**src/rtl/scrambler_multilane.sv**
```systemverilog
// Multi-lane 23-bit Galois scrambler with valid/ready handshake, per-beat bypass and LFSR reseed.
// Optional build macro SCRAM_DBG_EN exposes the per-lane LFSR state on lfsr_state.
module scrambler_multilane #(
  parameter int LANES     = 4,
  parameter int DATA_W    = 8,
  parameter int LANE_BASE = 0
) (
  input  logic                    clk_1G,
  input  logic                    rst_1G,
  input  logic                    in_valid,
  output logic                    in_ready,
  input  logic [LANES*DATA_W-1:0] in_data,
  input  logic                    in_bypass,
  input  logic                    in_lfsr_rst,
  output logic                    out_valid,
  input  logic                    out_ready,
  output logic [LANES*DATA_W-1:0] out_data,
  output logic                    out_bypass
`ifdef SCRAM_DBG_EN
  ,
  output logic [LANES*23-1:0]     lfsr_state
`endif
);

  function automatic logic [22:0] seed_for(input logic [2:0] idx);
    logic [22:0] s;
    case (idx)
      3'd0:    s = 23'h1DBFBC;
      3'd1:    s = 23'h0607BB;
      3'd2:    s = 23'h1EC760;
      3'd3:    s = 23'h18C0DB;
      3'd4:    s = 23'h010F12;
      3'd5:    s = 23'h19CFC9;
      3'd6:    s = 23'h0277CE;
      default: s = 23'h1BB807;
    endcase
    return s;
  endfunction

  // One step of X^23+X^21+X^16+X^8+X^5+X^2+1 in Galois form.
  function automatic logic [22:0] lfsr_step(input logic [22:0] lr);
    return {lr[21], lr[22] ^ lr[20], lr[19:16], lr[22] ^ lr[15], lr[14:8],
            lr[22] ^ lr[7], lr[6:5], lr[22] ^ lr[4], lr[3:2], lr[22] ^ lr[1],
            lr[0], lr[22]};
  endfunction

  logic                    accept;
  logic                    pass_through;
  logic [LANES*DATA_W-1:0] scr_data;

  logic                    out_valid_q, out_valid_d;
  logic [LANES*DATA_W-1:0] out_data_q, out_data_d;
  logic                    out_bypass_q, out_bypass_d;

  assign in_ready     = !out_valid_q | out_ready;
  assign accept       = in_valid & in_ready;
  assign pass_through = in_bypass | in_lfsr_rst;

  generate
    for (genvar gi = 0; gi < LANES; gi++) begin : g_lane
      localparam logic [22:0] SEED = seed_for(3'((LANE_BASE + gi) % 8));

      logic [22:0]       lfsr_q, lfsr_d;
      logic [22:0]       lfsr_adv;
      logic [22:0]       lr;
      logic [DATA_W-1:0] ks;

      // Keystream bit k is the MSB before step k; the whole beat is unrolled.
      always_comb begin
        lr = lfsr_q;
        ks = '0;
        for (int k = 0; k < DATA_W; k++) begin
          ks[k] = lr[22];
          lr    = lfsr_step(lr);
        end
        lfsr_adv = lr;
      end

      assign scr_data[gi*DATA_W +: DATA_W] = in_data[gi*DATA_W +: DATA_W] ^ ks;

      always_comb begin
        lfsr_d = lfsr_q;
        if (accept) begin
          if (in_lfsr_rst) begin
            lfsr_d = SEED;
          end else if (!in_bypass) begin
            lfsr_d = lfsr_adv;
          end
        end
      end

      always_ff @(posedge clk_1G or posedge rst_1G) begin
        if (rst_1G) begin
          lfsr_q <= SEED;
        end else begin
          lfsr_q <= lfsr_d;
        end
      end

`ifdef SCRAM_DBG_EN
      assign lfsr_state[gi*23 +: 23] = lfsr_q;
`endif
    end
  endgenerate

  // A held beat keeps its data; valid drops only when drained with nothing new arriving.
  always_comb begin
    out_valid_d  = out_valid_q;
    out_data_d   = out_data_q;
    out_bypass_d = out_bypass_q;
    if (accept) begin
      out_valid_d  = 1'b1;
      out_data_d   = pass_through ? in_data : scr_data;
      out_bypass_d = pass_through;
    end else if (out_ready) begin
      out_valid_d = 1'b0;
    end
  end

  always_ff @(posedge clk_1G or posedge rst_1G) begin
    if (rst_1G) begin
      out_valid_q  <= 1'b0;
      out_data_q   <= '0;
      out_bypass_q <= 1'b0;
    end else begin
      out_valid_q  <= out_valid_d;
      out_data_q   <= out_data_d;
      out_bypass_q <= out_bypass_d;
    end
  end

  assign out_valid  = out_valid_q;
  assign out_data   = out_data_q;
  assign out_bypass = out_bypass_q;

endmodule
```
**config.mk**
```make
export PLATFORM = asap7
export DESIGN_NAME = scrambler_multilane
export DESIGN_NICKNAME = d
export VERILOG_FILES = /design/src/rtl/scrambler_multilane.sv
export SDC_FILE = /design/constraint.sdc
export NUM_CORES = 1
export LEC_CHECK = 0
export ABC_CLOCK_PERIOD_IN_PS = 1161
export BUFFER_PORTS_ARGS = -buffer_cell BUFx3_ASAP7_75t_R
export CAP_MARGIN = 15
export CORE_MARGIN = 2.5
export CORE_UTILIZATION = 45
export CORNER = BC
export CTS_BUF_LIST = BUFx16f_ASAP7_75t_R
export CTS_CLUSTER_DIAMETER = 40
export DETAILED_ROUTE_END_ITERATION = 8
export GPL_ROUTABILITY_DRIVEN = 0
export HOLD_SLACK_MARGIN = 6.0
export PLACE_DENSITY = 0.73
export SETUP_SLACK_MARGIN = 15.0
export SLEW_MARGIN = 20
export SYNTH_ARGS = -nofsm -noshare
export SYNTH_HDL_FRONTEND = slang
export SYNTH_SLANG_ARGS = --single-unit
```
**constraint.sdc**
```tcl
# times in ps, capacitances in fF
create_clock -name clk_1G -period 1161 [get_ports clk_1G]
set_clock_uncertainty 15 [all_clocks]
set_input_delay 232.2 -clock clk_1G [delete_from_list [all_inputs] [get_ports clk_1G]]
set_output_delay 232.2 -clock clk_1G [all_outputs]
set_load 1 [all_outputs]
```
# Word level (Yosys, flattened, before mapping)
# Cells that the tools add are included.
[op_classes]
addsub = 0
n_mul = 0
n_div = 0
order_cmp = 0
n_eq_ne = 1
shifts = 0
n_mux = 11
n_bitwise = 167
n_reduce_logical = 3
[op_table]
columns = ["op", "count"]
rows = [
  ["23-bit 2-to-1 mux", 8],
  ["1-bit bitwise XOR", 160],
  ["32-bit 2-to-1 mux", 1],
  ["8-bit bitwise XOR", 4],
  ["1-bit 2-to-1 mux", 2],
  ["2-bit by 1-bit inequality test with 1-bit output (second input constant)", 1],
  ["1-bit OR", 2],
  ["2-bit AND reduction", 1],
  ["2-bit nonzero test", 1],
  ["1-bit bitwise AND", 1],
  ["1-bit zero test", 1],
]
[totals]
ff_bits = 126
latch_bits = 0
mem_bits_rw = 0
mem_bits_ro = 0
in_bits = 38
out_inout_bits = 35
memories = 0

# Logic depth before layout (Yosys ltp)
# Gate-level depths: netlist (run 1).
[logic_depth]
depth_word = 6
ltp_mapped = 6
ltp_nobuf = 5

# Worst setup path before layout (run 1)
# OpenSTA, ideal clock, no wires.
[synth_timing]
path_kind = "input-to-output"
from = "in out_ready"
to = "out in_ready"
arrival_time_ps = 295.2
t_required_ps = 913.8
setup_slack_ps = 618.6
path_stages = 3
path_buffers = 2
path_cell_list = "OR2x2 > BUFx2 > BUFx2"
[synth_via]
elab_chain_cells = 1
[synth_lines]
columns = ["element", "line_no", "rtl"]
rows = [
  ["start: declaration", "16", "input logic out_ready,"],
  ["1-bit OR", "55", "assign in_ready = !out_valid_q | out_ready;"],
  ["end: declaration", "11", "output logic in_ready,"],
]
# No other way between the ends.

# Worst setup path after layout (run 1)
# Ends and elaborated chain as after synthesis.

==> flow_summary.yaml, run 1 <==
finish:
  layout_common_cells: "XNOR2x2, DFFASRHQNx1, TIEHIx1"
  nFillCells: 1059
  mostFrequentLayoutCell: "XNOR2x2"
  diodes: 0
  layout-drive-gt1-share_pct: 40.2
  syn_to_final_growth_pct: 18.3
  nNetsFinal: 804
placed_design:
  dp_hpwl_um: 1310
  io_buffers: 72
timing:
  rsz0062_at_grt: "no"
  min_period_ps: 571
  maxSlewViolCount: 0
  setup_violations: 0
  setup_tns_ps: 0
  tightest_slew_ps: 251
  finalHoldViolCount: 0
  fmax_ghz: 1.75
  slew_headroom_pct: 21.6
  timing.final.crit_share_pct: 49.2
setup_path:
  r2r-end: "g_lane[2].lfsr_q[18]"
  r2r_setup_slack_ps: 744
  crit_fanout: 39
  critPathLaunchType: "input pin"
  r2r_cells: 5
  endpoint: "in_ready"
  cp.required_ps: 914
  crit_arrival_ps: 324
  critPathKind: "in -> out"
  startpoint: "out_ready"
  crit-reg2reg-launch: "out_valid"
  end_kind: "primary output"
clock_network:
  cts_setup_buffers: 0
  cts_tree: "built"
  cts_sinks: 126
  clk_path_buf_depth: 2
  cts_hold_buf: 0
  clkLatencyLatePin_ps: 47
  numCtsBuffers: 17
  clkSlewWorstSetupHoldPaths_ps: 9
  root_buffer: "BUFx16f"
  h-tree-depth: 4
  cts.repair.resized: 0
route:
  m4_length_um: 198
  dr_total_vias: 6114
  drt_iter0_markers: 129
  dr.pass1.iters: 4
  wl_per_cell_um: 2.19
  routed_wl_um: 1950
  wl_m2_um: 736
  ant_nets: 0
  drc: 0
  wl_m3_um: 937
  vias_per_cell: 6.89
floorplan:
  die_w_um: 20.2
  io_pins: 73
  die_area_um2: 408
  core_um2: 225
  start_util_pct: 46.2
  fp-row-count: 55
  fp.dieH_um: 20.2
synth:
  synth-warning-count: 1
  syn_area_per_cell_um2: 0.176
  seq_area_frac_synth_pct: 46.0
  synth_cells: 589
  syn_area_um2: 104
  ys_seq_elements: 126
  ys_types: 23
power_and_ir_drop:
  ir_drop_uv: 2980
  power_mw: 1.26
  power_density_mw_per_mm2: 10300
  leakagePower_nw: 68.4
global_route:
  grt_pass1_wl_um: 3110
  grt_max_degree: 49
  track_usage_pct: 5.89
  grt_pass1_vias: 5596
  grt.overflow.total: 0
run:
  maxCapViolCount: 0
hold_path:
  hold_path.class: "reg -> reg"
run_status:
  status: "completed"
[critical path, stage by stage]
cell and delay (ps):
BUFx3 10, OR2x2 15, BUFx3 36, BUFx3 26
[power by group]
| part | leakage [nW] | switching (mW) | total [mW] | internal (mW) |
|---|---|---|---|---|
| clock network | 6.16 | 0.0803 | 0.218 | 0.138 |
| registers | 15.0 | 0.0627 | 0.303 | 0.241 |
| logic | 47.2 | 0.285 | 0.739 | 0.454 |
| total | 68.4 | 0.428 | 1.26 | 0.833 |
[final cells by class]
cell class | count | area (um^2) | share of cell area (%)
Multi-Input combinational cell | 372 | 50.5 | 41.1
Sequential cell | 126 | 47.8 | 38.9
Timing Repair Buffer | 78 | 7.41 | 6.03
Tie cell | 126 | 5.51 | 4.49
Clock buffer | 17 | 5.45 | 4.44
Tap cell | 110 | 3.21 | 2.61
Inverter | 45 | 2.00 | 1.63
Clock inverter | 14 | 0.962 | 0.784
[stage by stage]
step	setup slack (ps)	cell area [um^2]	hold slack (ps)	util [%]	std cells
after CTS	589	123	25.0	54.7	888
after global routing	578	123	25.9	54.7	888
after detailed placement	563	116	24.7	51.8	857
after global placement	517	116	24.3	51.5	854
after floorplan	532	109	23.4	-	714
final	590	123	25.0	54.7	888
[per-layer routing]
layer	vias to the layer above	GRT usage [%]	part of all wire, %
M7	-	0	0
M6	0	0	0
M5	0	1.89	3.8
M4	60	2.30	10
M3	356	11.1	48
M2	3516	13.7	38
M1	2182	-	-
[registers in the layout, summed over array words and instances (netlist names)]
register / count
out_bypass: 1
g_lane.lfsr_q: 92
out_data: 32
out_valid: 1
[logic make-up (layout without fill, tap and decap cells)]
group,after synthesis,after routing,share of synthesized area (%)
AND/OR/NAND/NOR,53,53,4.57
XOR/XNOR,160,160,24.9
buffers and inverters,90,154,5.32
other,1,126,0.0421
flip-flops,126,126,46.0
AO/OA/AOI/OAI,159,159,19.2
[synth_stat cells]
| master | instances | area, um^2 |
|---|---|---|
| AND3x1 | 7 | 0.612 |
| TIEHIx1 | 1 | 0.0437 |
| OR2x2 | 23 | 2.01 |
| BUFx6f | 3 | 0.437 |
| XOR2x2 | 5 | 0.802 |
| XNOR2x2 | 144 | 23.1 |
| OAI22x1 | 44 | 6.42 |
| DFFASRHQNx1 | 126 | 47.8 |
| OR3x1 | 8 | 0.700 |
| NOR2x1 | 5 | 0.437 |
| OA21x2 | 25 | 2.55 |
| XNOR2x1 | 11 | 1.92 |
| OA22x2 | 1 | 0.146 |
| BUFx2 | 38 | 2.77 |
| OAI21x1 | 3 | 0.350 |
| INVx1 | 45 | 1.97 |
| AOI22x1 | 47 | 6.85 |
| AOI21x1 | 2 | 0.233 |
| BUFx3 | 4 | 0.350 |
| AO21x1 | 33 | 2.89 |
| OA211x2 | 4 | 0.467 |
| OR4x1 | 7 | 0.714 |
| NAND2x1 | 3 | 0.262 |
[how the worst min path moves through the flow]
stage | slack [ps] | start | cells past startpoint | to
after floorplan | 23 | g_lane[3].lfsr_q[14] | 1 | g_lane[3].lfsr_q[14]
after global placement | 24 | g_lane[3].lfsr_q[0] | 1 | g_lane[3].lfsr_q[0]
after detailed placement | 25 | g_lane[1].lfsr_q[0] | 1 | g_lane[1].lfsr_q[0]
after CTS | 25 | g_lane[3].lfsr_q[7] | 1 | g_lane[3].lfsr_q[7]
after global routing | 26 | g_lane[3].lfsr_q[14] | 1 | g_lane[3].lfsr_q[14]
final | 25 | g_lane[0].lfsr_q[7] | 1 | g_lane[0].lfsr_q[7]
(Power assumes the default switching activity.)
==> run 2, diff against run 1 <==
ABC_CLOCK_PERIOD_IN_PS = 565   (was 1161)
clock period = 565 ps   (was 1161 ps; I/O delays follow)
==> flow_summary.yaml, run 2 (same netlist as run 1, synthesis figures left out) <==
placed_design:
  dp_hpwl_um: 1340
  place_ws_ps: 161
  io_buffers: 72
  place_area_um2: 116
  placed_cells: 858
route:
  drc: 0
  drt_iter0_markers: 188
  dr.pass1.iters: 4
  wl_per_cell_um: 2.22
  dr_total_vias: 6210
  ant_nets: 0
  vias_per_cell: 6.98
  routed_wl_um: 1980
clock_network:
  cts_sinks: 126
  root_buffer: "BUFx16f"
  cts.repair.resized: 0
  clkSlewWorstSetupHoldPaths_ps: 9
  cts_hold_buf: 0
  clkLatencyLatePin_ps: 47
  clk_path_buf_depth: 2
  cts_setup_buffers: 0
  h-tree-depth: 4
  numCtsBuffers: 17
  cts_tree: "built"
timing:
  min_period_ps: 362
  setup_violations: 0
  finalHoldViolCount: 0
  maxSlewViolCount: 0
  fin_ws_ps: 203
  timing.final.crit_share_pct: 64.0
  fmax_ghz: 2.76
  rsz0062_at_grt: "no"
  holdWs_ps: 25.0
  tightest_slew_ps: 232
  setup_tns_ps: 0
  slew_headroom_pct: 27.4
setup_path:
  cp.required_ps: 575
  crit-reg2reg-launch: "out_valid"
  end_kind: "flip-flop"
  r2r_setup_slack_ps: 260
  critPathKind: "in -> reg"
  r2r_cells: 5
  crit_arrival_ps: 372
  critPathLaunchType: "input pin"
  r2r-end: "g_lane[3].lfsr_q[3]"
  crit_fanout: 47
hold_path:
  hold_path.class: "reg -> reg"
  holdPathEnd: "g_lane[0].lfsr_q[7]"
  holdCritStartpoint: "g_lane[0].lfsr_q[7]"
  hold_depth: 1
floorplan:
  start_util_pct: 46.2
  die_w_um: 20.2
  io_pins: 73
  fp-row-count: 55
  die_area_um2: 408
  core_um2: 225
  fp.dieH_um: 20.2
power_and_ir_drop:
  leakagePower_nw: 67.7
  combPwrFrac_pct: 58.9
  clkPwrFrac_pct: 17.0
  p_int_mw: 1.71
  power_mw: 2.58
  p_sw_share_pct: 33.9
  switching_power_mw: 0.877
  sequentialPowerShare_pct: 24.1
  ir_drop_uv: 6600
  power_density_mw_per_mm2: 21100
global_route:
  grt_pass1_wl_um: 3140
  grt_pass1_vias: 5730
  track_usage_pct: 5.95
  grt_max_degree: 57
  grt.overflow.total: 0
finish:
  nNetsFinal: 805
  largest_register_ffs: 92
  instances_no_fill: 890
  mostFrequentLayoutCell: "XNOR2x2"
  final_area_um2: 122
  nFillCells: 1053
  diodes: 0
  syn_to_final_growth_pct: 17.7
  layout-drive-gt1-share_pct: 40.0
  largest_register: "g_lane.lfsr_q"
  post-route-util_pct: 54.4
  layout_common_cells: "XNOR2x2, DFFASRHQNx1, TIEHIx1"
run:
  maxCapViolCount: 0
run_status:
  status: "completed"
run 2: cell count changes in the layout (fill, tap and decap cells not counted), sizes merged:
cell	delta
INV	+1
BUF	+1
run 2: layout make-up:
cell class	instances	area [um^2]	area share, %
Multi-Input combinational cell	372	50.5	41.3
Clock inverter	15	0.846	0.692
Tap cell	110	3.21	2.63
Clock buffer	17	5.45	4.46
Inverter	45	2.00	1.63
Tie cell	126	5.51	4.51
Sequential cell	126	47.8	39.1
Timing Repair Buffer	79	6.91	5.66
run 2: worst max-delay path: stages:
cell     delay (ps)
BUFx3            35
NAND2x1          25
BUFx3            40
AO21x2          107
AOI22x1          31
run 2: worst max-delay path by stage:
stage	startpoint	to	slack [ps]	cells past startpoint
after floorplan	rst_1G	g_lane[0].lfsr_q[10]	55	1
after global placement	in_valid	g_lane[0].lfsr_q[10]	164	5
after detailed placement	in_valid	g_lane[2].lfsr_q[17]	161	5
after CTS	in_valid	g_lane[2].lfsr_q[18]	208	5
after global routing	in_valid	g_lane[2].lfsr_q[9]	193	5
final	in_valid	g_lane[3].lfsr_q[3]	203	5
run 2: layer usage:
| layer | share of wire [%] | global-route usage [%] | wire length, um |
|---|---|---|---|
| M7 | 0 | 0 | 0 |
| M6 | 0 | 0 | 0 |
| M5 | 4.3 | 2.14 | 85 |
| M4 | 9.8 | 2.07 | 193 |
| M3 | 49 | 11.5 | 965 |
| M2 | 37 | 13.4 | 731 |
run 2: power by group through the flow:
stage,combinational [mW],sequential (mW),clock [mW]
3_3_place_gp,1.51,0.627,0
6_report,1.52,0.624,0.439
3_5_place_dp,1.52,0.628,0
4_1_cts,1.53,0.624,0.442
2_1_floorplan,1.42,0.600,0
5_1_grt,1.58,0.632,0.454
==> run 3, diff against run 2 <==
ABC_CLOCK_PERIOD_IN_PS = 360   (was 565)
clock period = 360 ps   (was 565 ps; I/O delays follow)
==> flow_summary.yaml, run 3 (same netlist as run 1, synthesis figures left out) <==
run_status:
  status: "completed"
finish:
  mostFrequentLayoutCell: "XNOR2x2"
  nFillCells: 1023
  diodes: 0
  largest_register: "g_lane.lfsr_q"
  final_area_um2: 124
  multi_input_area_um2: 50.5
  layout_common_cells: "XNOR2x2, DFFASRHQNx1, TIEHIx1"
  post-route-util_pct: 55.1
  largest_register_ffs: 92
  seq_area_um2: 47.8
  layout-drive-gt1-share_pct: 41.1
  syn_to_final_growth_pct: 19.1
  nNetsFinal: 813
clock_network:
  cts_setup_buffers: 0
  clk_path_buf_depth: 2
  cts.repair.resized: 0
  root_buffer: "BUFx16f"
  cts_sinks: 126
  h-tree-depth: 4
  cts_hold_buf: 0
  numCtsBuffers: 17
  clkSlewWorstSetupHoldPaths_ps: 9
  cts_tree: "built"
  clkLatencyLatePin_ps: 48
power_and_ir_drop:
  power_mw: 4.10
  ir_drop_uv: 9610
  leakagePower_nw: 69.1
  power_density_mw_per_mm2: 33100
setup_path:
  end_kind: "flip-flop"
  critPathLaunchType: "flip-flop"
  crit_top_cell: "OR2x2"
  crit_fanout: 32
  cp_cell_sequence: "OR2x2 -> NAND2x1 -> OR2x2 -> BUFx6f -> OAI22x1"
  cp.required_ps: 373
  crit_arrival_ps: 300
  critical-path-slowest-cell: "OR2x2"
  critPathKind: "reg -> reg"
  critPathMaxStageDelay_ps: 48
timing:
  setup_violations: 0
  rsz0062_at_grt: "no"
  maxSlewViolCount: 0
  slew_headroom_pct: 57.6
  finalHoldViolCount: 0
  tightest_slew_ps: 136
  setup_tns_ps: 0
  fin_ws_ps: 73.3
  fmax_ghz: 3.49
  min_period_ps: 287
  timing.final.crit_share_pct: 79.6
floorplan:
  fp.dieH_um: 20.2
  die_area_um2: 408
  fp-row-count: 55
  start_util_pct: 46.2
  io_pins: 73
  core_um2: 225
  die_w_um: 20.2
route:
  drc: 0
  routed_wl_um: 2000
  wl_per_cell_um: 2.22
  m4_length_um: 215
  ant_nets: 0
  dr.pass1.iters: 4
  wl_m2_um: 735
  wl_m3_um: 979
  drt_iter0_markers: 129
  vias_per_cell: 7.02
  dr_total_vias: 6302
global_route:
  grt_pass1_vias: 5581
  track_usage_pct: 5.95
  grt.overflow.total: 0
  grt_pass1_wl_um: 3140
  grt_max_degree: 43
placed_design:
  dp_hpwl_um: 1370
  io_buffers: 72
  place_ws_ps: 56.3
  place_area_um2: 117
hold_path:
  hold_path.class: "reg -> reg"
run:
  maxCapViolCount: 0
==> run 3: changes by cell type in the layout (fill, tap and decap cells not counted), sizes merged <==
cell,change
BUF,+8
INV,-1
CKINVDC,+1
==> run 3: metrics by stage <==
stage          std cells  hold slack (ps)
2_1_floorplan        714             23.4
3_3_place_gp         866             24.3
3_5_place_dp         866             24.6
4_1_cts              898             24.8
5_1_grt              898             26.2
6_report             898             24.6
==> run 3: area by class of cell <==
cell class,count,area share (%)
Clock buffer,17,4.41
Timing Repair Buffer,87,6.34
Tie cell,126,4.46
Tap cell,110,2.59
Multi-Input combinational cell,372,40.8
Clock inverter,15,1.11
Sequential cell,126,38.6
Inverter,45,1.62
==> run 3: metal layers <==
metal / part of all wire, % / vias to the layer above / GRT usage (%)
M1: - / 2197 / -
M2: 37 / 3671 / 13.9
M3: 49 / 377 / 11.4
M4: 11 / 55 / 2.21
M5: 3.3 / 2 / 1.67
M6: 0 / 0 / 0
M7: 0 / - / 0
==> run 3: path summary, 6_finish.rpt <==
| path | startpoint | endpoint | slack [ps] | cells past startpoint |
|---|---|---|---|---|
| hold / removal | g_lane[3].lfsr_q[7] | g_lane[3].lfsr_q[7] | 25 | 1 |
| hold reg to reg | g_lane[3].lfsr_q[7] | g_lane[3].lfsr_q[7] | 25 | 1 |
| min in group asynchronous | rst_1G | g_lane[0].lfsr_q[21] | 32 | 2 |
| setup / recovery | out_valid | g_lane[0].lfsr_q[21] | 73 | 5 |
| max in group asynchronous | rst_1G | g_lane[3].lfsr_q[4] | 200 | 3 |
| setup reg to reg | out_valid | g_lane[0].lfsr_q[21] | 73 | 5 |
==> run 3: power by group <==
group / leakage, nW / internal, mW / switching, mW
Sequential: 15.0 / 0.775 / 0.204
Clock: 6.36 / 0.451 / 0.273
Combinational: 47.7 / 1.46 / 0.933
Total: 69.1 / 2.69 / 1.41
==> run 3: worst max-delay path: cells and delay by family, from the launching register on <==
family | cells | cell delay, ps
and+or+nand+nor | 3 | 124
DFF | 1 | 41
buffers and inverters | 1 | 29
AOI/OAI and AO/OA | 1 | 21
